Note: the PDK is modified. The flow below ran on IHP SG13G2 with a modified .lib file, in which the cells' delays, pin capacitances and power were randomly rescaled. The results are therefore not those of the original IHP SG13G2. The other PDK files (.lef, .gds, wire RC) are unchanged.

[src/rtl/lsu_pkg.sv]
// rtl/lsu_pkg.sv - shared funct3 codes, FSM states and lane helpers for the LSU
package lsu_pkg;

  localparam logic [2:0] F3_B  = 3'b000;
  localparam logic [2:0] F3_H  = 3'b001;
  localparam logic [2:0] F3_W  = 3'b010;
  localparam logic [2:0] F3_BU = 3'b100;
  localparam logic [2:0] F3_HU = 3'b101;

  typedef enum logic [2:0] {
    S_IDLE,
    S_ERR,
    S_LD_RD,
    S_LD_CAP,
    S_RMW_RD,
    S_RMW_MRG,
    S_ST_WR,
    S_RESP
  } state_t;

  localparam logic [31:0] BYTE_MASK = 32'h0000_00FF;
  localparam logic [31:0] HALF_MASK = 32'h0000_FFFF;

  // Bit offset of a little-endian byte lane within the word
  function automatic logic [4:0] lane_shift(input logic [1:0] lane);
    return {lane, 3'b000};
  endfunction

endpackage

[src/rtl/lsu_align.sv]
// rtl/lsu_align.sv - lane extract/extend for loads and byte/half merge for stores
module lsu_align
  import lsu_pkg::*;
(
  input  logic [2:0]  i_funct3,
  input  logic [1:0]  i_lane,
  input  logic [31:0] i_rword,
  input  logic [31:0] i_wdata,
  output logic [31:0] o_ldata,
  output logic [31:0] o_merged
);

  logic [31:0] w_shifted;
  logic [31:0] w_mask;

  // Addressed lane moved down to bit 0; alignment was already checked upstream
  assign w_shifted = i_rword >> lane_shift(i_lane);

  // Load extension by width and signedness
  always_comb begin
    o_ldata = w_shifted;
    case (i_funct3)
      F3_B:    o_ldata = {{24{w_shifted[7]}}, w_shifted[7:0]};
      F3_H:    o_ldata = {{16{w_shifted[15]}}, w_shifted[15:0]};
      F3_BU:   o_ldata = w_shifted & BYTE_MASK;
      F3_HU:   o_ldata = w_shifted & HALF_MASK;
      default: o_ldata = w_shifted;
    endcase
  end

  // Store merge: replace only the addressed byte or half of the old word
  assign w_mask   = ((i_funct3 == F3_H) ? HALF_MASK : BYTE_MASK) << lane_shift(i_lane);
  assign o_merged = (i_rword & ~w_mask) | ((i_wdata << lane_shift(i_lane)) & w_mask);

endmodule

[src/rtl/lsu_mem_ctrl.sv]
// rtl/lsu_mem_ctrl.sv - single-outstanding RV32 load/store controller over a word memory
module lsu_mem_ctrl
  import lsu_pkg::*;
#(
  parameter int N = 10,
  parameter int M = 32
) (
  input  logic          i_clk,
  input  logic          i_rst_n,
  input  logic          i_req_valid,
  output logic          o_req_ready,
  input  logic          i_req_we,
  input  logic [2:0]    i_req_funct3,
  input  logic [31:0]   i_req_addr,
  input  logic [31:0]   i_req_wdata,
  output logic          o_rsp_valid,
  output logic [31:0]   o_rsp_rdata,
  output logic          o_rsp_err,
  output logic          o_mem_we,
  output logic [N-1:0]  o_mem_a,
  output logic [31:0]   o_mem_wd,
  input  logic [31:0]   i_mem_rd
);

  if (M != 32) begin : g_bad_width
    $error("lsu_mem_ctrl supports only M == 32");
  end

  state_t        r_state;
  logic [N+1:0]  r_addr;
  logic [31:0]   r_wdata;
  logic [31:0]   r_wd;
  logic [31:0]   r_rdata;
  logic [2:0]    r_funct3;
  logic          r_we;
  logic          r_err;

  logic          w_accept;
  logic          w_misaligned;
  logic          w_illegal;
  logic [31:0]   w_ldata;
  logic [31:0]   w_merged;
  logic          w_unused_addr;

  // Upper address bits wrap around the 2^N-word memory
  assign w_unused_addr = ^i_req_addr[31:N+2];

  assign w_accept = i_req_valid && (r_state == S_IDLE);

  // Request legality, judged on the incoming request at acceptance
  always_comb begin
    w_misaligned = 1'b0;
    w_illegal    = 1'b0;
    case (i_req_funct3)
      F3_H, F3_HU: w_misaligned = i_req_addr[0];
      F3_W:        w_misaligned = (i_req_addr[1:0] != 2'b00);
      default:     w_misaligned = 1'b0;
    endcase
    if (i_req_funct3 == 3'b011 || i_req_funct3 == 3'b110 || i_req_funct3 == 3'b111)
      w_illegal = 1'b1;
    if (i_req_we && !(i_req_funct3 == F3_B || i_req_funct3 == F3_H || i_req_funct3 == F3_W))
      w_illegal = 1'b1;
  end

  lsu_align u_align (
    .i_funct3 (r_funct3),
    .i_lane   (r_addr[1:0]),
    .i_rword  (i_mem_rd),
    .i_wdata  (r_wdata),
    .o_ldata  (w_ldata),
    .o_merged (w_merged)
  );

  // Request sequencing: accept, access memory, then pulse one response
  always_ff @(posedge i_clk or negedge i_rst_n) begin
    if (!i_rst_n) begin
      r_state  <= S_IDLE;
      r_addr   <= '0;
      r_wdata  <= '0;
      r_wd     <= '0;
      r_rdata  <= '0;
      r_funct3 <= '0;
      r_we     <= 1'b0;
      r_err    <= 1'b0;
    end else begin
      case (r_state)
        S_IDLE: begin
          if (w_accept) begin
            r_addr   <= i_req_addr[N+1:0];
            r_wdata  <= i_req_wdata;
            r_funct3 <= i_req_funct3;
            r_we     <= i_req_we;
            if (w_misaligned || w_illegal) begin
              r_state <= S_ERR;
            end else if (!i_req_we) begin
              r_state <= S_LD_RD;
            end else if (i_req_funct3 == F3_W) begin
              r_wd    <= i_req_wdata;
              r_state <= S_ST_WR;
            end else begin
              r_state <= S_RMW_RD;
            end
          end
        end
        S_ERR: begin
          r_rdata <= '0;
          r_err   <= 1'b1;
          r_state <= S_RESP;
        end
        S_LD_RD:  r_state <= S_LD_CAP;
        S_LD_CAP: begin
          r_rdata <= w_ldata;
          r_err   <= 1'b0;
          r_state <= S_RESP;
        end
        S_RMW_RD: r_state <= S_RMW_MRG;
        S_RMW_MRG: begin
          r_wd    <= w_merged;
          r_state <= S_ST_WR;
        end
        S_ST_WR: begin
          r_rdata <= '0;
          r_err   <= 1'b0;
          r_state <= S_RESP;
        end
        S_RESP:   r_state <= S_IDLE;
        default:  r_state <= S_IDLE;
      endcase
    end
  end

  assign o_req_ready = (r_state == S_IDLE);
  assign o_rsp_valid = (r_state == S_RESP);
  assign o_rsp_rdata = r_rdata;
  assign o_rsp_err   = r_err;
  assign o_mem_we    = (r_state == S_ST_WR) && r_we;
  assign o_mem_a     = r_addr[N+1:2];
  assign o_mem_wd    = o_mem_we ? r_wd : 32'h0;

endmodule

[config.mk]
export PLATFORM = ihp-sg13g2
export DESIGN_NAME = lsu_mem_ctrl
export DESIGN_NICKNAME = d
export VERILOG_FILES = /design/src/rtl/lsu_pkg.sv /design/src/rtl/lsu_align.sv /design/src/rtl/lsu_mem_ctrl.sv
export SDC_FILE = /design/constraint.sdc
export NUM_CORES = 1
export LEC_CHECK = 0
export BUFFER_PORTS_ARGS = -buffer_cell sg13g2_buf_2
export CORE_ASPECT_RATIO = 1.2
export CORE_MARGIN = 17
export CORE_UTILIZATION = 56
export CTS_CLUSTER_DIAMETER = 40
export DETAILED_ROUTE_END_ITERATION = 8
export GPL_TIMING_DRIVEN = 0
export LIB_FILES = /design/modified/sg13g2_stdcell_typ_1p20V_25C.lib
export PLACE_DENSITY = 0.85
export SYNTH_ARGS = -nofsm -noshare
export SYNTH_HDL_FRONTEND = slang
export SYNTH_SLANG_ARGS = --single-unit
[constraint.sdc]
create_clock -name i_clk -period 1.9 [get_ports i_clk]
set_input_delay 0.19 -clock i_clk [delete_from_list [all_inputs] [get_ports i_clk]]
set_output_delay 0.19 -clock i_clk [all_outputs]
set_load 0.005 [all_outputs]
[ihp-sg13g2_excerpts/config.mk]
# From ihp-sg13g2/config.mk (excerpt)
# A value set with ?= is a default, which the design's own settings replace.
export DONT_USE_CELLS += \
sg13g2_lgcp_1 \
sg13g2_sighold \
sg13g2_slgcp_1 \
sg13g2_dfrbp_2
export IO_PLACER_V ?= Metal2
export IO_PLACER_H ?= Metal3
export CORE_MARGIN ?= 17.5
export PLACE_DENSITY ?= 0.65
export MIN_ROUTING_LAYER    ?= Metal2
export MAX_ROUTING_LAYER    ?= Metal5
[ihp-sg13g2_excerpts/tech.lef]
# From ihp-sg13g2/lef/sg13g2_tech.lef (excerpt)
LAYER Metal1
  TYPE ROUTING ;
  DIRECTION HORIZONTAL ;
  PITCH 0.42 ;
  WIDTH 0.16 ;
END Metal1
LAYER Metal2
  TYPE ROUTING ;
  DIRECTION VERTICAL ;
  PITCH 0.48 ;
  WIDTH 0.20 ;
END Metal2
LAYER Metal3
  TYPE ROUTING ;
  DIRECTION HORIZONTAL ;
  PITCH 0.42 ;
  WIDTH 0.20 ;
END Metal3
LAYER Metal4
  TYPE ROUTING ;
  DIRECTION VERTICAL ;
  PITCH 0.48 ;
  WIDTH 0.20 ;
END Metal4
LAYER Metal5
  TYPE ROUTING ;
  DIRECTION HORIZONTAL ;
  PITCH 0.42 ;
  WIDTH 0.20 ;
END Metal5
# From ihp-sg13g2/lef/sg13g2_stdcell.lef (excerpt)
SITE CoreSite
  CLASS CORE ;
  SIZE 0.48 BY 3.78 ;
END CoreSite
[ihp-sg13g2_excerpts/setRC.tcl]
# From ihp-sg13g2/setRC.tcl (excerpt)
# Resistance in kohm and capacitance in pF, per um of wire. Final timing uses extracted values instead.
set_layer_rc -layer Metal2 -resistance 2.53519E-03 -capacitance 1.69121E-04
set_layer_rc -layer Metal3 -resistance 1.54329E-03 -capacitance 1.82832E-04
set_layer_rc -layer Metal4 -resistance 6.31424E-04 -capacitance 1.66454E-04
set_layer_rc -layer Metal5 -resistance 6.84051E-04 -capacitance 8.57431E-05
set_wire_rc -signal -resistance 2.07259E-03 -capacitance 1.73072E-04
set_wire_rc -clock -resistance 2.48603E-03 -capacitance 1.44812E-04
[ihp-sg13g2_excerpts/modified/cells.lib]
/* modified .lib (not the original values) */
/* An excerpt, not the whole library; the values are the modified ones that the flow read. Cells:
   for some kinds of gate, the type with the most total area after synthesis of run 1. It also
   covers part of the worst setup path after layout of run 1. Delay tables are given for some arcs
   of that path, cut to the rows and columns near its slews and loads. Where several tables fit an
   arc's edges, the slowest sets its delay; tables that set no delay on this path are left out. The
   other tables are samples, cut to their first index points. Everything else is left out. */
/* /design/modified/sg13g2_stdcell_typ_1p20V_25C.lib (modified) */
library (sg13g2_stdcell_typ_1p20V_25C) {
  delay_model : table_lookup;
  capacitive_load_unit (1,pf);
  leakage_power_unit : "1pW";
  time_unit : "1ns";
  voltage_unit : "1V";
  nom_voltage : 1.2;
  power_lut_template (POWER_7x7ds1) {
    variable_1 : input_transition_time;
    variable_2 : total_output_net_capacitance;
  }
  lu_table_template (TIMING_DELAY_7x7ds1) {
    variable_1 : input_net_transition;
    variable_2 : total_output_net_capacitance;
  }
  power_lut_template (passive_POWER_7x1ds1) {
    variable_1 : input_transition_time;
  }
  cell (sg13g2_a22oi_1) {
    area : 10.8486;
    cell_leakage_power : 134.699;
    pin (Y) {
      direction : "output";
      function : "!((A1*A2)+(B1*B2))";
      timing () {
        related_pin : "A2";
        timing_sense : negative_unate;
        timing_type : combinational;
        when : "(A1 * B1)";
        cell_rise (TIMING_DELAY_7x7ds1) {
          index_1 ("0.0966, 0.174");
          index_2 ("0.001, 0.0234");
          values ( \
            "0.0585198, 0.144609", \
            "0.0705574, 0.162757" \
          );
        }
      }
      internal_power () {
        related_pin : "B2";
        rise_power (POWER_7x7ds1) {
          index_1 ("0.0186, 0.0966");
          index_2 ("0.001, 0.0234, 0.039");
          values ( \
            "0.00219724, 0.00240472, 0.0023947", \
            "0.00197239, 0.00221272, 0.00226402" \
          );
        }
      }
    }
    pin (A1) {
      direction : "input";
      capacitance : 0.002576;
      rise_capacitance : 0.00255687;
      fall_capacitance : 0.00259512;
    }
    pin (A2) {
      direction : "input";
      capacitance : 0.00256942;
      rise_capacitance : 0.00261206;
      fall_capacitance : 0.00252679;
    }
    pin (B1) {
      direction : "input";
      capacitance : 0.00252143;
      rise_capacitance : 0.00263529;
      fall_capacitance : 0.00240758;
    }
    pin (B2) {
      direction : "input";
      capacitance : 0.00250277;
      rise_capacitance : 0.0025554;
      fall_capacitance : 0.00245016;
    }
  }
  cell (sg13g2_and2_1) {
    area : 9.072;
    cell_leakage_power : 122.473;
    pin (X) {
      direction : "output";
      function : "(A*B)";
      timing () {
        related_pin : "A";
        timing_sense : positive_unate;
        timing_type : combinational;
        cell_rise (TIMING_DELAY_7x7ds1) {
          index_1 ("0.0186, 0.0966, 0.174");
          index_2 ("0.001, 0.0234");
          values ( \
            "0.0583418, 0.118872", \
            "0.0866687, 0.148056", \
            "0.105258, 0.167372" \
          );
        }
      }
    }
    pin (A) {
      direction : "input";
      capacitance : 0.00185607;
      rise_capacitance : 0.00185739;
      fall_capacitance : 0.00185474;
    }
    pin (B) {
      direction : "input";
      capacitance : 0.00185137;
      rise_capacitance : 0.00189033;
      fall_capacitance : 0.0018124;
    }
  }
  cell (sg13g2_buf_1) {
    area : 7.2576;
    cell_leakage_power : 116.936;
    pin (X) {
      direction : "output";
      function : "A";
    }
    pin (A) {
      direction : "input";
      capacitance : 0.00210495;
      rise_capacitance : 0.00213224;
      fall_capacitance : 0.00207767;
    }
  }
  cell (sg13g2_buf_16) {
    area : 45.36;
    pin (X) {
      direction : "output";
      function : "A";
      timing () {
        related_pin : "A";
        timing_sense : positive_unate;
        timing_type : combinational;
        cell_rise (TIMING_DELAY_7x7ds1) {
          index_1 ("0.0186, 0.0966");
          index_2 ("0.001, 0.3744, 0.624");
          values ( \
            "0.0380593, 0.0883606, 0.118322", \
            "0.0636548, 0.114768, 0.144666" \
          );
        }
      }
    }
    pin (A) {
      direction : "input";
      capacitance : 0.0158564;
      rise_capacitance : 0.0161223;
      fall_capacitance : 0.0155905;
    }
  }
  cell (sg13g2_buf_8) {
    area : 23.5872;
    pin (X) {
      direction : "output";
      function : "A";
      timing () {
        related_pin : "A";
        timing_sense : positive_unate;
        timing_type : combinational;
        cell_rise (TIMING_DELAY_7x7ds1) {
          index_1 ("0.0966, 0.174");
          index_2 ("0.001, 0.1872");
          values ( \
            "0.0637014, 0.114033", \
            "0.0804277, 0.132094" \
          );
        }
      }
    }
    pin (A) {
      direction : "input";
      capacitance : 0.00796618;
      rise_capacitance : 0.00809923;
      fall_capacitance : 0.00783313;
    }
  }
  cell (sg13g2_dfrbpq_1) {
    area : 48.9888;
    cell_leakage_power : 372.677;
    pin (Q) {
      direction : "output";
      function : "IQ";
      timing () {
        related_pin : "CLK";
        timing_sense : non_unate;
        timing_type : rising_edge;
        cell_fall (TIMING_DELAY_7x7ds1) {
          index_1 ("0.0186, 0.0966");
          index_2 ("0.001, 0.0234");
          values ( \
            "0.101828, 0.138018", \
            "0.12665, 0.162923" \
          );
        }
      }
    }
    pin (CLK) {
      direction : "input";
      capacitance : 0.00293586;
      rise_capacitance : 0.00314751;
      fall_capacitance : 0.00268893;
      internal_power () {
        rise_power (passive_POWER_7x1ds1) {
          index_1 ("0.0186, 0.0966");
          values ( \
            "0.0107154, 0.0103407" \
          );
        }
      }
    }
    pin (D) {
      direction : "input";
      capacitance : 0.0015048;
      rise_capacitance : 0.0014941;
      fall_capacitance : 0.0015155;
    }
    pin (RESET_B) {
      direction : "input";
      capacitance : 0.00539186;
      rise_capacitance : 0.00540239;
      fall_capacitance : 0.00538308;
    }
    ff (IQ,IQN) {
      clear : "RESET_B'";
      clocked_on : "CLK";
      next_state : "D";
    }
  }
  cell (sg13g2_inv_1) {
    area : 5.4432;
    cell_leakage_power : 44.7323;
    pin (Y) {
      direction : "output";
      function : "!(A)";
      timing () {
        related_pin : "A";
        timing_sense : negative_unate;
        timing_type : combinational;
        cell_rise (TIMING_DELAY_7x7ds1) {
          index_1 ("0.0186, 0.0966, 0.174");
          index_2 ("0.001, 0.0234");
          values ( \
            "0.0143953, 0.0594278", \
            "0.0278834, 0.0891653", \
            "0.0346215, 0.112721" \
          );
        }
      }
    }
    pin (A) {
      direction : "input";
      capacitance : 0.00301082;
      rise_capacitance : 0.00306516;
      fall_capacitance : 0.0029565;
    }
  }
  cell (sg13g2_mux2_1) {
    area : 18.144;
    cell_leakage_power : 189.681;
    pin (X) {
      direction : "output";
      function : "(!S*A0)+(S*A1)";
      timing () {
        related_pin : "A0";
        timing_sense : positive_unate;
        timing_type : combinational;
        cell_rise (TIMING_DELAY_7x7ds1) {
          index_1 ("0.0186, 0.0966, 0.174");
          index_2 ("0.001, 0.0234");
          values ( \
            "0.0699862, 0.132546", \
            "0.101446, 0.1643", \
            "0.122854, 0.1865" \
          );
        }
      }
      internal_power () {
        related_pin : "S";
        rise_power (POWER_7x7ds1) {
          index_1 ("0.0186, 0.0966, 0.174");
          index_2 ("0.001, 0.0234");
          values ( \
            "0.00753372, 0.00784962", \
            "0.00745791, 0.00775779", \
            "0.00743201, 0.00767313" \
          );
        }
      }
    }
    pin (A0) {
      direction : "input";
      capacitance : 0.00258591;
      rise_capacitance : 0.0026254;
      fall_capacitance : 0.00254641;
    }
    pin (A1) {
      direction : "input";
      capacitance : 0.00268269;
      rise_capacitance : 0.00272202;
      fall_capacitance : 0.00264336;
    }
    pin (S) {
      direction : "input";
      capacitance : 0.00469679;
      rise_capacitance : 0.00473983;
      fall_capacitance : 0.00465375;
    }
  }
  cell (sg13g2_nand2_1) {
    area : 7.2576;
    cell_leakage_power : 81.2456;
    pin (Y) {
      direction : "output";
      function : "!(A*B)";
    }
    pin (A) {
      direction : "input";
      capacitance : 0.00213559;
      rise_capacitance : 0.00216645;
      fall_capacitance : 0.00210472;
    }
    pin (B) {
      direction : "input";
      capacitance : 0.00220381;
      rise_capacitance : 0.00229106;
      fall_capacitance : 0.00211655;
    }
  }
  cell (sg13g2_nand4_1) {
    area : 10.8864;
    pin (Y) {
      direction : "output";
      function : "!(A*B*C*D)";
      timing () {
        related_pin : "C";
        timing_sense : negative_unate;
        timing_type : combinational;
        cell_fall (TIMING_DELAY_7x7ds1) {
          index_1 ("0.0186, 0.0966, 0.174");
          index_2 ("0.001, 0.0234");
          values ( \
            "0.0831492, 0.26997", \
            "0.110082, 0.301457", \
            "0.128901, 0.328829" \
          );
        }
      }
    }
    pin (A) {
      direction : "input";
      capacitance : 0.00212456;
      rise_capacitance : 0.00214783;
      fall_capacitance : 0.00210129;
    }
    pin (B) {
      direction : "input";
      capacitance : 0.00222765;
      rise_capacitance : 0.00229917;
      fall_capacitance : 0.00215613;
    }
    pin (C) {
      direction : "input";
      capacitance : 0.00224151;
      rise_capacitance : 0.00232243;
      fall_capacitance : 0.00216059;
    }
    pin (D) {
      direction : "input";
      capacitance : 0.00221951;
      rise_capacitance : 0.00230974;
      fall_capacitance : 0.00212929;
    }
  }
  cell (sg13g2_nor2_1) {
    area : 7.2576;
    cell_leakage_power : 58.8757;
    pin (Y) {
      direction : "output";
      function : "!(A+B)";
      timing () {
        related_pin : "B";
        timing_sense : negative_unate;
        timing_type : combinational;
        cell_fall (TIMING_DELAY_7x7ds1) {
          index_1 ("0.0966, 0.174, 0.3294");
          index_2 ("0.001, 0.0234, 0.039");
          values ( \
            "0.0254859, 0.0706708, 0.0927427", \
            "0.0321807, 0.0909526, 0.116931", \
            "0.0406328, 0.12128, 0.154761" \
          );
        }
      }
    }
    pin (A) {
      direction : "input";
      capacitance : 0.00322312;
      rise_capacitance : 0.00319291;
      fall_capacitance : 0.00325333;
    }
    pin (B) {
      direction : "input";
      capacitance : 0.0030942;
      rise_capacitance : 0.00317234;
      fall_capacitance : 0.00301606;
    }
  }
  cell (sg13g2_o21ai_1) {
    area : 9.072;
    cell_leakage_power : 102.578;
    pin (Y) {
      direction : "output";
      function : "!((A1+A2)*B1)";
      timing () {
        related_pin : "A1";
        timing_sense : negative_unate;
        timing_type : combinational;
        cell_rise (TIMING_DELAY_7x7ds1) {
          index_1 ("0.0186, 0.0966");
          index_2 ("0.001, 0.0234");
          values ( \
            "0.0695152, 0.232572", \
            "0.0991622, 0.266273" \
          );
        }
      }
    }
    pin (A1) {
      direction : "input";
      capacitance : 0.0034727;
      rise_capacitance : 0.00356811;
      fall_capacitance : 0.00337729;
    }
    pin (A2) {
      direction : "input";
      capacitance : 0.00344082;
      rise_capacitance : 0.00363337;
      fall_capacitance : 0.00324827;
    }
    pin (B1) {
      direction : "input";
      capacitance : 0.00330592;
      rise_capacitance : 0.00339861;
      fall_capacitance : 0.00321323;
    }
  }
  cell (sg13g2_or2_1) {
    area : 9.072;
    cell_leakage_power : 82.7244;
    pin (X) {
      direction : "output";
      function : "(A+B)";
      timing () {
        related_pin : "A";
        timing_sense : positive_unate;
        timing_type : combinational;
        cell_rise (TIMING_DELAY_7x7ds1) {
          index_1 ("0.0186, 0.0966, 0.174");
          index_2 ("0.001, 0.0234");
          values ( \
            "0.0434024, 0.0942026", \
            "0.0720184, 0.123222", \
            "0.0904727, 0.142345" \
          );
        }
      }
    }
    pin (A) {
      direction : "input";
      capacitance : 0.00175281;
      rise_capacitance : 0.0017461;
      fall_capacitance : 0.00175951;
    }
    pin (B) {
      direction : "input";
      capacitance : 0.00163096;
      rise_capacitance : 0.00166776;
      fall_capacitance : 0.00159414;
    }
  }
  cell (sg13g2_xor2_1) {
    area : 14.5152;
    cell_leakage_power : 162.639;
    pin (X) {
      direction : "output";
      function : "(A^B)";
      timing () {
        related_pin : "A";
        timing_sense : non_unate;
        timing_type : combinational;
        cell_rise (TIMING_DELAY_7x7ds1) {
          index_1 ("0.0186, 0.0966, 0.174");
          index_2 ("0.001, 0.0234, 0.039");
          values ( \
            "0.0399338, 0.129654, 0.191102", \
            "0.0593909, 0.152162, 0.21381", \
            "0.071298, 0.171108, 0.233273" \
          );
        }
      }
    }
    pin (A) {
      direction : "input";
      capacitance : 0.0042515;
      rise_capacitance : 0.0043021;
      fall_capacitance : 0.00420089;
    }
    pin (B) {
      direction : "input";
      capacitance : 0.00380035;
      rise_capacitance : 0.00386041;
      fall_capacitance : 0.00374029;
    }
  }
}
(results with the modified .lib)
# Word-level counts from Yosys, hierarchy flattened
# Index checks and enable logic that the tools add are counted.
dict set report word_totals {
  register_bits 116
}
dict set report classes {
  n_mux 18
  n_eq_ne 20
  reduce_logical 22
  shift 3
  n_bitwise 4
}
# operator n
set op_table {}
lappend op_table {{$mux W32} 5}
lappend op_table {{$pmux W32 S2} 2}
lappend op_table {{$pmux W32 S4} 1}
lappend op_table {{$and A32 B32 Y32} 2}
lappend op_table {{$shl A32 B5 Y32} 2}
lappend op_table {{$not A32 Y32} 1}
lappend op_table {{$or A32 B32 Y32} 1}
lappend op_table {{$shr A32 B5 Y32} 1}
lappend op_table {{$eq A3 B3 Y1 const B} 9}
lappend op_table {{$pmux W3 S6} 1}
lappend op_table {{$mux W16} 1}
lappend op_table {{$eq A3 B2 Y1 const B} 4}
lappend op_table {{$eq A3 B1 Y1 const B} 3}
lappend op_table {{$logic_not A3 Y1} 3}
lappend op_table {{$mux W3} 3}
lappend op_table {{$reduce_bool A2 Y1} 4}
lappend op_table {{$ne A2 B1 Y1 const B} 3}
lappend op_table {{$reduce_or A2 Y1} 3}
lappend op_table {{$logic_or A1 B1 Y1} 5}
lappend op_table {{$reduce_and A5 Y1} 1}
lappend op_table {{$pmux W1 S2} 2}
lappend op_table {{$logic_and A1 B1 Y1} 3}
lappend op_table {{$reduce_or A3 Y1} 1}
lappend op_table {{$mux W1} 2}
lappend op_table {{other kinds (4)} 4}

# Longest topological paths before layout
# Gate-level depths: netlist of run 1.
dict set report logic_depth {
  depth_word 10
  ltp_mapped 10
  depth_no_buf 5
}

# Hierarchy
# From an unflattened synthesis of run 1, not the netlist that was laid out.
dict set report unflattened {
  hier_cells 586
  area_unflattened_um2 11442.1
}
# mod cells_per_inst area_each_um2 n_inst seq_area_each_um2
set by_module_without_submodules {}
lappend by_module_without_submodules {lsu_mem_ctrl 390 9283.0 1 5682.7}
lappend by_module_without_submodules {lsu_align 196 2159.1 1 0.0}

# Least setup slack after synthesis of run 1
# OpenSTA, ideal clock, no wires.
dict set report synth_path {
  kind {input to register}
  from {in i_req_funct3[0]}
  to {reg r_wd[16]}
  path_buffers 2
  stages 6
  setup_time_ps 80
  slack_ps 1114
  required_ps 1820
  arrival_time_ps 706
  path_cell_list {nor4_1 -> o21ai_1 -> a22oi_1 -> buf_4 -> buf_16 -> mux2_1}
}
dict set report synth_between {
  elab_chain_len 9
}
# element line_no
set synth_rtl {}
lappend synth_rtl {{from (decl)} lsu_mem_ctrl.sv:13} ;# input logic [2:0] i_req_funct3,
lappend synth_rtl {{$eq A3 B1 Y1 / $logic_not A3 Y1 (equally long branches)} {lsu_mem_ctrl.sv:54, lsu_mem_ctrl.sv:61}}
lappend synth_rtl {{$logic_or A1 B1 Y1 (2 in series)} lsu_mem_ctrl.sv:61} ;# if (i_req_we && !(i_req_funct3 == F3_B || i_req_funct3 == F3_H || i_req_funct3 == F3_W))
lappend synth_rtl {{$logic_not A1 Y1} lsu_mem_ctrl.sv:61}
lappend synth_rtl {{$logic_and A1 B1 Y1} lsu_mem_ctrl.sv:61}
lappend synth_rtl {{$mux W1} lsu_mem_ctrl.sv:61}
lappend synth_rtl {{$logic_or A1 B1 Y1} lsu_mem_ctrl.sv:93} ;# if (w_misaligned || w_illegal) begin
lappend synth_rtl {{$ne A2 B2 Y1 (no line)} n/a}
lappend synth_rtl {{$reduce_and A5 Y1 (no line) *} n/a}
lappend synth_rtl {{to (signal assigned)} lsu_mem_ctrl.sv:98} ;# r_wd <= i_req_wdata;
lappend synth_rtl {{to (signal assigned)} lsu_mem_ctrl.sv:118} ;# r_wd <= w_merged;
lappend synth_rtl {{to (decl)} lsu_mem_ctrl.sv:32} ;# logic [31:0] r_wd;
# Mark *: on every way between the ends. The rest lies on a longest branch, timed or not.
# A chain may end at the register's enable or synchronous reset.

# Worst setup path after layout of run 1
dict set report layout_path {
  from {reg r_state[0]}
  to {reg r_wd[31]}
}
dict set report layout_between {
  elab_chain_len 4
}
# element line_no
set layout_rtl {}
lappend layout_rtl {{from (decl)} lsu_mem_ctrl.sv:29} ;# state_t r_state;
lappend layout_rtl {{from (signal assigned)} lsu_mem_ctrl.sv:77} ;# r_state <= S_IDLE;
lappend layout_rtl {{from (signal assigned)} lsu_mem_ctrl.sv:94} ;# r_state <= S_ERR;
lappend layout_rtl {{from (signal assigned)} lsu_mem_ctrl.sv:96} ;# r_state <= S_LD_RD;
lappend layout_rtl {{$logic_not A3 Y1} {lsu_mem_ctrl.sv:48, lsu_mem_ctrl.sv:86}}
lappend layout_rtl {{$logic_and A1 B1 Y1} lsu_mem_ctrl.sv:48} ;# assign w_accept = i_req_valid && (r_state == S_IDLE);
lappend layout_rtl {{$ne A2 B1 Y1 (no line)} n/a}
lappend layout_rtl {{$reduce_and A5 Y1 (no line)} n/a}
# Several ways; a longest one is shown, not always the timed one.

# Use of the excerpt's cells after synthesis of run 1
# lib_cell n total_area_um2
set synth_cells_by_type {}
lappend synth_cells_by_type {dfrbpq_1 100 4898.9}
lappend synth_cells_by_type {mux2_1 65 1179.4}
lappend synth_cells_by_type {a22oi_1 59 640.1}
lappend synth_cells_by_type {and2_1 52 471.7}
lappend synth_cells_by_type {o21ai_1 34 308.4}
lappend synth_cells_by_type {nand2_1 36 261.3}
lappend synth_cells_by_type {nor2_1 32 232.2}
lappend synth_cells_by_type {buf_1 26 188.7}
lappend synth_cells_by_type {buf_8 7 165.1}
lappend synth_cells_by_type {or2_1 18 163.3}
lappend synth_cells_by_type {buf_16 3 136.1}
lappend synth_cells_by_type {inv_1 21 114.3}
lappend synth_cells_by_type {xor2_1 1 14.5}
lappend synth_cells_by_type {nand4_1 1 10.9}
lappend synth_cells_by_type {{types not in the excerpt (17)} 141 1475.1}
lappend synth_cells_by_type {total 596 10260.0}

# Worst setup path after layout of run 1, arc by arc
# Loads are pin plus wire capacitance. Wire resistance can move a delay away from a plain table lookup.
dict set report layout_path_start {
  kind {register to register}
  launch_clock_arrival_ns 0.1838
}
# lib_cell arc edge_in_out input_wire_delay_ns input_slew_ns load_cap_pF arc_delay_ns out_arrival_ns
set layout_arcs {}
lappend layout_arcs {dfrbpq_1 {CLK -> Q} {rise -> fall} 0.0000 0.0182 0.0094 0.1153 0.2991}
lappend layout_arcs {buf_8 {A -> X} {fall -> fall} 0.0001 0.0249 0.0124 0.0476 0.3468}
lappend layout_arcs {buf_1 {A -> X} {fall -> fall} 0.0001 0.0139 0.0449 0.1042 0.4511}
lappend layout_arcs {nor3_2 {A -> Y} {fall -> rise} 0.0002 0.0976 0.0247 0.1191 0.5704}
lappend layout_arcs {nand4_1 {C -> Y} {rise -> fall} 0.0004 0.1108 0.0081 0.1748 0.7456}
lappend layout_arcs {a22oi_1 {A2 -> Y} {fall -> rise} 0.0002 0.1316 0.0125 0.1094 0.8551}
lappend layout_arcs {buf_4 {A -> X} {rise -> rise} 0.0003 0.0915 0.0407 0.0968 0.9522}
lappend layout_arcs {buf_16 {A -> X} {rise -> rise} 0.0003 0.0388 0.0213 0.0474 0.9999}
lappend layout_arcs {buf_1 {A -> X} {rise -> rise} 0.0002 0.0137 0.0552 0.1363 1.1364}
lappend layout_arcs {buf_8 {A -> X} {rise -> rise} 0.0011 0.1558 0.0109 0.0792 1.2167}
lappend layout_arcs {buf_1 {A -> X} {rise -> rise} 0.0001 0.0176 0.0361 0.1018 1.3187}
lappend layout_arcs {nor2_1 {B -> Y} {rise -> fall} 0.0007 0.1038 0.0091 0.0428 1.3622}
lappend layout_arcs {a21oi_2 {B1 -> Y} {fall -> rise} 0.0001 0.0293 0.0019 0.0298 1.3921}
dict set report layout_capture {
  arrival_time_ns 1.3921
  required_ns 2.0160
  slack_ns 0.6240
}

(results with the modified .lib)
==> results of run 1 <==
==> power breakdown <==
part / internal (uW) / switching [uW] / total (uW)
clock network: 1560 / 628 / 2180
registers: 4000 / 346 / 4340
logic: 1820 / 1760 / 3580
total: 7370 / 2730 / 10100
==> path summary, 6_finish.rpt <==
| kind | startpoint | to | slack [ps] | cells after the start |
|---|---|---|---|---|
| min in group asynchronous | i_rst_n | r_addr[9] | 230 | 2 |
| hold reg to reg | r_wd[9] | r_wd[9] | 180 | 2 |
| setup reg to reg | r_state[0] | r_wd[31] | 620 | 12 |
| hold / removal | i_req_valid | r_state[0] | 140 | 3 |
| setup / recovery | r_state[0] | r_wd[31] | 620 | 12 |
| max in group asynchronous | i_rst_n | o_rsp_rdata[21] | 1250 | 4 |
==> layer usage <==
layer	wire, um	share of wire (%)	vias to the layer above
Metal4	2784	10	2
Metal5	2	0.0074	-
Metal2	13750	51	2544
Metal1	-	-	2638
Metal3	10400	39	346
==> cell families (layout without fill, tap and decap cells) <==
kind of cell | Yosys count | after routing
AND/OR/NAND/NOR | 182 | 182
AO/OA/AOI/OAI | 161 | 161
flip-flops | 100 | 100
buffers and inverters | 86 | 333
multiplexers | 66 | 66
XOR/XNOR | 1 | 1
==> area by class of cell <==
class	instances	area share (%)
repair buffers	218	14.46
multi-input cells	410	34.34
clock inverters	12	0.5044
inverters	21	0.8827
plain buffers	65	6.193
clock buffers	17	5.787
flip-flops and latches	100	37.83
==> critical path, stage by stage, from the launching register on <==
cell and delay [ps]:
dfrbpq_1 120, buf_8 50, buf_1 100, nor3_2 120, nand4_1 170, a22oi_1 110, buf_4 100, buf_16 50
buf_1 140, buf_8 80, buf_1 100, nor2_1 40, a21oi_2 30
==> flip-flops by register name (all words and copies together), names as in the netlist <==
name         count
r_funct3         3
r_wd            32
o_rsp_err        1
r_addr          12
o_rsp_rdata     32
r_we             1
r_state          3
r_wdata         16
==> metrics by stage <==
stage               power (uW)  utilization, %  hold WS, ps  cells  setup WS (ps)
global placement          7485           66.37        179.1    756          759.7
finish                   10110           73.37        142.1    843          623.9
floorplan                 6471               -        170.6    596           1114
CTS                      10090           73.37        116.6    843          602.6
global route             10580           73.37        124.3    843          490.7
detailed placement        7830           68.75        179.2    814          681.3
==> synthesized netlist by cell type (all sizes together) <==
cell type,count,share of area [%]
dfrbpq,100,48
and4,1,0.14
a21oi,57,5.3
inv,21,1.1
nor3,13,1.3
nor4,1,0.11
xor2,1,0.14
nand3b,1,0.12
mux2,65,11
nand2b,8,0.71
nor2,34,2.5
a22oi,59,6.2
nand2,36,2.5
nand4,1,0.11
buf,65,7.8
o21ai,34,3.0
nand3,4,0.35
mux4,1,0.37
and2,52,4.6
or2,18,1.6
a21o,2,0.25
a221oi,9,1.3
nor2b,13,1.3
==> results.txt, run 1 <==
Via Count: 5,530
RSZ-0062 raised after global routing: false
I/O pin count: 181
outcome: finished, violations left
Iteration-0 DRC Markers: 627
initial antenna violation count: 0
XOR/XNOR share of the synthesized area: 0.1415%
Slew Limit Fails: 0
starting density of the core: 58.14%
area grow syn2layout: 26.18%
Slew HR: 92.29%
Total Routing Usage GR: 12.58%
Setup TNS Final: 0 ps
post-CTS resize count: 0
sequential area share after synthesis: 47.75%
Site Rows: 38
Compound-Gate Fraction of Synth Area: 16.02%
Post-Synthesis Cells: 596
Max Root-Sink Buffers: 2
crit-path max FO: 8
Layout Nets: 936
mux cell area share after synthesis: 11.87%
synthesized net count: 699
Clk pin slew, worst setup/hold paths: 20 ps
RD Place Congestion: 0.5484
Post-CTS Setup Inserts: 0
FF+latch area: 4899 um^2
busiest grt layer: Metal2
simple-gate share of the synthesized area: 15.30%
CP Class: register to register
Startpoint Class: register
DRC: 0
Die Area: 28,720 um^2
Tmin final: 1276 ps
CTS tree: built
routed vias/inst: 6.560
dpl hpwl: 21,710 um
Finished Cell Area: 12,950 um^2
leak pwr: 0.3281 uW
final setup fails: 0
Max Cap Violations: 0
Hold-fix buffers, CTS: 0
largest net degree at the start of global routing: 17
Die Wd: 157.6 um
routing usage on Metal3: 17.52%
Clock Latency Late Sink: 190 ps
Clock Skews: 8.868 ps
maximum clock frequency: 783.7 MHz
Post-Syn Area: 10,260 um^2
Multi-input gate area: 4447 um^2
register bit total from synthesis: 100
ANT nets after route: 0
PD cells: 780.5 nW/um^2
antenna fix cells: 0
Die Y: 182.3 um
total CTS buffers: 17
final WL: 26,940 um
syn avg cell area: 17.22 um^2
Root Buffer: buf_8
most common cell after layout, fill and taps aside: buf_2
share of cells above drive strength 1: 26.93%
commonest cells after routing, fill and taps aside: buf_2, dfrbpq_1, buf_1
pins over their fanout limit: 1
Least-Margin Pin Slew: 193.4 ps
peak supply drop: 13.13 mV
DRT Pass-1 Iters: 5
vias in the first global route: 5,532
count of input and output buffers: 160
H-tree depth: 4
synth warn: 1
area post-placement: 12,130 um^2
Overflow after GRT: 0
Tapcells: 0
Routed WL per cell: 31.95 um
Worst Path Arrival: 1390 ps
Clock Sinks: 100
Final Hold Viols: 0
Cell variety after synth: 31
worst endpoint required time: 2020 ps
GR Util Metal4: 1.744%
main combinational cell family by area after synthesis: compound AO/OA/AOI/OAI gates
Metal2 usage: 32.61%
period utilization: 67.16%
worst min path class: primary input to register
failing checks: fanout limit
filler instances: 756
first-pass GRT wire length: 40,180 um
CORE AREA: 17,650 um^2
Crit. End Element: register
No activity file was read; power rests on OpenSTA's default activity.
==> run 2: changes to the inputs <==
--- a/config.mk
+++ b/config.mk
@@ -5,15 +5,16 @@
 export SDC_FILE = /design/constraint.sdc
 export NUM_CORES = 1
 export LEC_CHECK = 0
+export ABC_AREA = 1
 export BUFFER_PORTS_ARGS = -buffer_cell sg13g2_buf_2
 export CORE_ASPECT_RATIO = 1.2
 export CORE_MARGIN = 17
-export CORE_UTILIZATION = 56
+export CORE_UTILIZATION = 49
 export CTS_CLUSTER_DIAMETER = 40
 export DETAILED_ROUTE_END_ITERATION = 8
 export GPL_TIMING_DRIVEN = 0
 export LIB_FILES = /design/modified/sg13g2_stdcell_typ_1p20V_25C.lib
-export PLACE_DENSITY = 0.85
+export PLACE_DENSITY = 0.77
 export SYNTH_ARGS = -nofsm -noshare
 export SYNTH_HDL_FRONTEND = slang
 export SYNTH_SLANG_ARGS = --single-unit
==> constraint.sdc (replaced) <==
create_clock -name i_clk -period 1.15 [get_ports i_clk]
set_input_delay 0.115 -clock i_clk [delete_from_list [all_inputs] [get_ports i_clk]]
set_output_delay 0.115 -clock i_clk [all_outputs]
set_load 0.005 [all_outputs]
(results with the modified .lib)
==> results.txt, run 2 <==
number of cells in the design after placement: 1,102 (+35%)
synth warn: 1 (unchanged)
Root Buffer: buf_8
ANT nets after route: 0 (unchanged)
Switch Pwr: 5222 uW (+91%)
final setup fails: 0 (unchanged)
largest net degree at the start of global routing: 17 (unchanged)
Final Hold Viols: 0 (unchanged)
count of input and output buffers: 160 (unchanged)
worst endpoint required time: 1260 ps (-760 ps)
most common cell after layout, fill and taps aside: nor2_1
top_reg_cell synth: dfrbpq_1
cell with the most instances after synthesis: nor2_1
Routed WL per cell: 27.58 um (-14%)
Worst Path Arrival: 1140 ps (-250 ps)
internal power: 12,290 uW (+67%)
Least-Margin Pin Slew: 279.1 ps (+85.66 ps)
Site Rows: 44 (+16%)
Compound-Gate Fraction of Synth Area: 14.71% (-1.3 points)
commonest cells after routing, fill and taps aside: nor2_1, buf_2, a21oi_1
peak per-stage delay on the critical path: 230 ps (+60 ps)
Clk pin slew, worst setup/hold paths: 20 ps (about the same)
clock power share: 20.9% (-0.7 points)
sequential area share after synthesis: 45.00% (-2.8 points)
Cell variety after synth: 23 (-26%)
Die Area: 35,730 um^2 (+24%)
leak pwr: 0.4985 uW (+52%)
XOR/XNOR share of the synthesized area: 0% (-0.14 points)
synthesized net count: 980 (+40%)
Iteration-0 DRC Markers: 399 (-36%)
Crit. End Element: register
routed wl Metal3: 13,420 um (+29%)
crit-path max FO: 8 (unchanged)
DRT Pass-1 Iters: 5 (unchanged)
final core utilization: 61.62% (-12 points)
Critical Path, Cell by Cell: inv_2, nor3_1, buf_2, a21oi_2, nor3_2, buf_8, buf_1, nor2_2, nor2_2
Startpoint Class: register
period utilization: 89.38% (+22 points)
main combinational cell family by area after synthesis: simple AND/OR/NAND/NOR gates
syn avg cell area: 13.41 um^2 (-22%)
register bit total from synthesis: 108 (+8.0%)
Slew HR: 88.87% (-3.4 points)
failing checks: fanout limit
Tmin final: 1028 ps (-248.2 ps)
logic gate share of total power: 35.7% (+0.3 points)
dpl hpwl: 25,290 um (+16%)
maximum clock frequency: 972.9 MHz (+24%)
Max Cap Violations: 0 (unchanged)
post-route insts no fill: 1,123 (+33%)
share of cells above drive strength 1: 22.08% (-4.8 points)
DRC: 0 (unchanged)
starting density of the core: 50.10% (-8.0 points)
Max Root-Sink Buffers: 2 (unchanged)
Overflow after GRT: 0 (unchanged)
Bufs and invs on worst path: 4 (-3)
Crit-path slowest cell: nor3_2
routed vias/inst: 5.963 (-9.1%)
Clock Skews: 5.954 ps (-2.914 ps)
pins over their fanout limit: 1 (unchanged)
initial antenna violation count: 0 (unchanged)
CTS tree: built
Via Count: 6,696 (+21%)
Tapcells: 0 (unchanged)
reg-to-reg slack, setup: 120 ps (-500 ps)
total CTS buffers: 17 (unchanged)
CP Class: register to register
Worst path top cell family by delay: buffers and inverters
Total Routing Usage GR: 11.64% (-0.94 points)
simple-gate share of the synthesized area: 27.59% (+12 points)
CORE AREA: 23,470 um^2 (+33%)
area grow syn2layout: 22.99%
worst min path class: primary input to register
RD Place Congestion: 0.5219 (-4.8%)
Die Y: 203.7 um (+12%)
antenna fix cells: 0 (unchanged)
outcome: finished, violations left
PD cells: 1211 nW/um^2 (+55%)
post-synth top area cell: dfrbpq_1
final WL: 30,980 um (+15%)
Post-CTS Setup Inserts: 0 (unchanged)
mux cell area share after synthesis: 1.697% (-10 points)
Post-Syn Area: 11,760 um^2 (+15%)
Die Wd: 175.4 um (+11%)
routed wl Metal4: 2196 um (-21%)
share of the synthesized area in the top cell type: 45.00% (-2.8 points)
Most Frequent Cell on Critical Path: nor2_2
I/O pin count: 181 (unchanged)
peak supply drop: 17.53 mV (+33%)
Metal2 WL: 15,270 um (+11%)
vias in the first global route: 6,715 (+21%)
first-pass GRT wire length: 46,550 um (+16%)
Synth area leaders: dfrbpq_1, nor2_1, a21oi_1
H-tree depth: 4 (unchanged)
power share of the sequential group: 43.4% (+0.4 points)
Clock Sinks: 108 (+8.0%)
Post-Synthesis Cells: 877 (+47%)
switch share: 29.81% (+2.8 points)
Synth top cells by count: nor2_1, a21oi_1, inv_1
Clock Latency Late Sink: 190 ps (about the same)
Layout Nets: 1,224 (+31%)
Slew Limit Fails: 0 (unchanged)
RSZ-0062 raised after global routing: false
## run 2: cell count changes after synthesis, moves of 7 or more
cell,delta
a21oi_1,+88
a22oi_1,-36
and2_1,-52
buf_1,+8
dfrbpq_1,+8
inv_1,+92
mux2_1,-54
nand2b_1,-7
nor2_1,+165
nor2_2,+23
nor2b_1,+76
nor3_1,+39
o21ai_1,-34
or2_1,-18
## run 2: cells by family after synthesis
| logic type | Yosys count |
|---|---|
| DFF | 108 |
| and+or+nand+nor | 397 |
| buffers and inverters | 183 |
| muxes | 11 |
| AOI/OAI and AO/OA | 178 |
## run 2: stage by stage
step	cell area, um^2	setup TNS, ps	power [uW]	hold WS [ps]	setup slack [ps]
after CTS	14450	0	17500	11.40	27.49
after detailed placement	13680	0	13760	171.0	136.8
after floorplan	11760	0	11270	161.7	465.3
after global placement	13210	-2805	13280	168.5	-55.06
after global routing	14460	0	18440	12.43	27.43
final	14460	0	17520	38.36	122.1
## run 2: what timing repair did
| action | CTS | global route |
|---|---|---|
| hold buffers | 0 | 0 |
| gates resized for setup | 0 | 2 |
| endpoints found under the setup margin | 0 | 24 |
## run 2: final timing paths
| check | from | to | cells after the start |
|---|---|---|---|
| min | i_req_wdata[5] | r_wdata[5] | 3 |
| max in group asynchronous | i_rst_n | r_wd[0] | 5 |
| min reg2reg | r_wd[25] | r_wd[25] | 2 |
| max | r_state[0] | r_wd[5] | 9 |
| max reg2reg | r_state[0] | r_wd[5] | 9 |
| min in group asynchronous | i_rst_n | r_wdata[20] | 3 |
## run 2: power groups by stage
stage               clock, uW  sequential (uW)  combinational (uW)
floorplan                   0             7490                3780
finish                   3660             7610                6240
CTS                      3710             7610                6180
detailed placement          0             7630                6130
global route             3830             7710                6910
global placement            0             7590                5700
## run 2: tightest hold or removal path, cell delays in order
cell,delay (ps)
buf_2,40
nor2_1,30
a21oi_1,20
## run 2: layer usage
layer	share of wire, %	vias to the layer above	GRT usage [%]
Metal5	0.29	-	0
Metal4	7.1	9	0.9515
Metal3	43	303	17.78
Metal2	49	3027	29.18
Metal1	-	3357	-
## run 2: area by class of cell
class | count | area [um^2]
Inverter | 122 | 691.3
Clock inverter | 4 | 21.77
Multi-Input combinational cell | 586 | 5182
Buffer | 61 | 604.2
Fill cell | 1312 | 9009
Clock buffer | 17 | 749.3
Sequential cell | 108 | 5291
Timing Repair Buffer | 225 | 1923
==> run 3: changes to the inputs <==
--- a/config.mk
+++ b/config.mk
@@ -9,12 +9,14 @@
 export BUFFER_PORTS_ARGS = -buffer_cell sg13g2_buf_2
 export CORE_ASPECT_RATIO = 1.2
 export CORE_MARGIN = 17
-export CORE_UTILIZATION = 49
+export CORE_UTILIZATION = 51
+export CTS_BUF_LIST = sg13g2_buf_2
 export CTS_CLUSTER_DIAMETER = 40
 export DETAILED_ROUTE_END_ITERATION = 8
 export GPL_TIMING_DRIVEN = 0
 export LIB_FILES = /design/modified/sg13g2_stdcell_typ_1p20V_25C.lib
-export PLACE_DENSITY = 0.77
+export PLACE_DENSITY = 0.78
 export SYNTH_ARGS = -nofsm -noshare
 export SYNTH_HDL_FRONTEND = slang
+export SYNTH_HIERARCHICAL = 1
 export SYNTH_SLANG_ARGS = --single-unit
(results with the modified .lib)
==> results.txt, run 3 <==
vias in the first global route: 6,957 (+3.6%)
crit-path max FO: 8 (unchanged)
CP Class: register to register
leak pwr: 0.5165 uW (+3.6%)
share of cells above drive strength 1: 26.95% (+4.9 points)
first-pass GRT wire length: 46,740 um (+0.40%)
Die Wd: 178.8 um (+1.9%)
RSZ-0062 raised after global routing: false
reg-to-reg slack, setup: 130 ps (about the same)
routed vias/inst: 5.875 (-1.5%)
Clk pin slew, worst setup/hold paths: 60 ps (+40 ps)
Worst Path Arrival: 1180 ps (+40 ps)
Via Count: 6,933 (+3.5%)
Clock Latency Late Sink: 230 ps (+40 ps)
Slew Limit Fails: 0 (unchanged)
failing checks: fanout limit
Site Rows: 45 (+2.3%)
reg2reg end: r_wd[23]
Die Area: 37,140 um^2 (+3.9%)
commonest cells after routing, fill and taps aside: buf_2, nor2_1, inv_1
syn avg cell area: 14.33 um^2 (+6.9%)
Routed WL per cell: 26.77 um (-3.0%)
Max Cap Violations: 0 (unchanged)
Final Hold Viols: 0 (unchanged)
Clock Skews: 9.626 ps (+3.672 ps)
DRT Pass-1 Iters: 5 (unchanged)
total CTS buffers: 17 (unchanged)
CTS tree: built
pins over their fanout limit: 1 (unchanged)
Layout Nets: 1,281 (+4.7%)
final setup fails: 0 (unchanged)
Slew HR: 92.83% (+4.0 points)
filler instances: 1,334 (+1.7%)
Hold Startpoint: i_req_we
most common cell after layout, fill and taps aside: buf_2
RR Startpoint: r_addr[1]
CORE AREA: 24,580 um^2 (+4.7%)
area post-placement: 14,810 um^2 (+8.2%)
PD cells: 1142 nW/um^2 (-5.7%)
dpl hpwl: 26,000 um (+2.8%)
Post-Syn Area: 12,830 um^2 (+9.1%)
Startpoint Class: register
synth warn: 4 (+3)
Post-Synthesis Cells: 895 (+2.1%)
FF-to-FF path depth: 14 (+5)
WHS: 37.03 ps (-1.336 ps)
peak supply drop: 12.96 mV (-26%)
Design Power: 17,700 uW (+1.0%)
Overflow after GRT: 0 (unchanged)
initial antenna violation count: 0 (unchanged)
outcome: finished, violations left
RD Place Congestion: 0.5512 (+5.6%)
Tmin final: 1023 ps (-5.114 ps)
worst min path class: primary input to register
DRC: 0 (unchanged)
Least-Margin Pin Slew: 179.8 ps (-99.31 ps)
final WL: 31,580 um (+2.0%)
I/O pin count: 181 (unchanged)
largest net degree at the start of global routing: 17 (unchanged)
Crit. End Element: register
synthesized net count: 998 (+1.8%)
Finished Cell Area: 15,500 um^2 (+7.2%)
Iteration-0 DRC Markers: 515 (+29%)
starting density of the core: 52.20% (+2.1 points)
Tapcells: 0 (unchanged)
Clock Sinks: 108 (unchanged)
Min-Delay Endpoint: r_we
worst endpoint required time: 1310 ps (+50 ps)
Die Y: 207.7 um (+2.0%)
H-tree depth: 4 (unchanged)
maximum clock frequency: 977.7 MHz (+0.50%)
antenna fix cells: 0 (unchanged)
period utilization: 88.94% (-0.44 points)
count of input and output buffers: 160 (unchanged)
Root Buffer: buf_2
Min-Delay Path Depth: 5 (+2)
area grow syn2layout: 20.82%
Max Root-Sink Buffers: 2 (unchanged)
Total Routing Usage GR: 11.28% (-0.36 points)
ANT nets after route: 0 (unchanged)
[run 3: repair_timing]
action / CTS / global route
endpoints found under the hold margin: 0 / 32
setup endpoints to repair: 0 / 24
hold buffers: 0 / 31
gates resized for setup: 0 / 2
setup buffers: 0 / 0
[run 3: area by class of cell]
cell class / count / area, um^2 / share of cell area [%]
Buffer: 74 / 1163 / 7.504
Multi-Input combinational cell: 563 / 5534 / 35.71
Inverter: 150 / 847.3 / 5.467
Timing Repair Buffer: 264 / 2488 / 16.05
Clock inverter: 4 / 21.77 / 0.1405
Clock buffer: 17 / 154.2 / 0.9951
Sequential cell: 108 / 5291 / 34.14
[run 3: how the worst max path moves through the flow]
stage / from / endpoint / slack, ps / cells past startpoint
2_1_floorplan: r_funct3[0] / r_wd[22] / 470 / 11
3_3_place_gp: i_rst_n / r_addr[8] / -50 / 1
3_5_place_dp: r_addr[1] / r_wd[22] / 160 / 14
4_1_cts: r_state[2] / o_mem_wd[20] / 60 / 8
5_1_grt: r_state[2] / o_mem_wd[3] / 3 / 8
6_report: r_addr[1] / r_wd[23] / 130 / 14
[run 3: per-layer routing]
| layer | share of wire [%] | up-vias | track usage (%) | wire length [um] |
|---|---|---|---|---|
| Metal1 | - | 3500 | - | - |
| Metal2 | 50 | 3127 | 28.40 | 15850 |
| Metal3 | 42 | 299 | 16.90 | 13390 |
| Metal4 | 7.2 | 7 | 1.047 | 2282 |
| Metal5 | 0.21 | - | 0.08641 | 67 |
[run 3: per-stage QoR]
stage	setup slack [ps]	std cells	utilization (%)	TNS (ps)
after detailed placement	155.9	1128	60.26	0
final	127.2	1180	63.06	0
after floorplan	473.0	895	-	0
after global routing	3.030	1180	63.06	0
after global placement	-49.90	1055	58.10	-2091
after CTS	60.37	1149	60.97	0
[run 3: power by group]
group / total [uW] / internal (uW) / switching [uW]
clock: 1180 / 372 / 809
sequential: 7750 / 7150 / 601
combinational: 8770 / 4130 / 4640
[run 3: worst max-delay path: stages, from the launching register on]
cell and delay [ps]:
dfrbpq_1 130, buf_8 60, inv_4 20, buf_8 40
buf_1 110, a21oi_1 70, nor2_2 100, buf_8 70
buf_1 110, nor2b_1 70, nor2_1 30, inv_1 20
a21oi_1 40, nor3_1 80, nor2_2 20
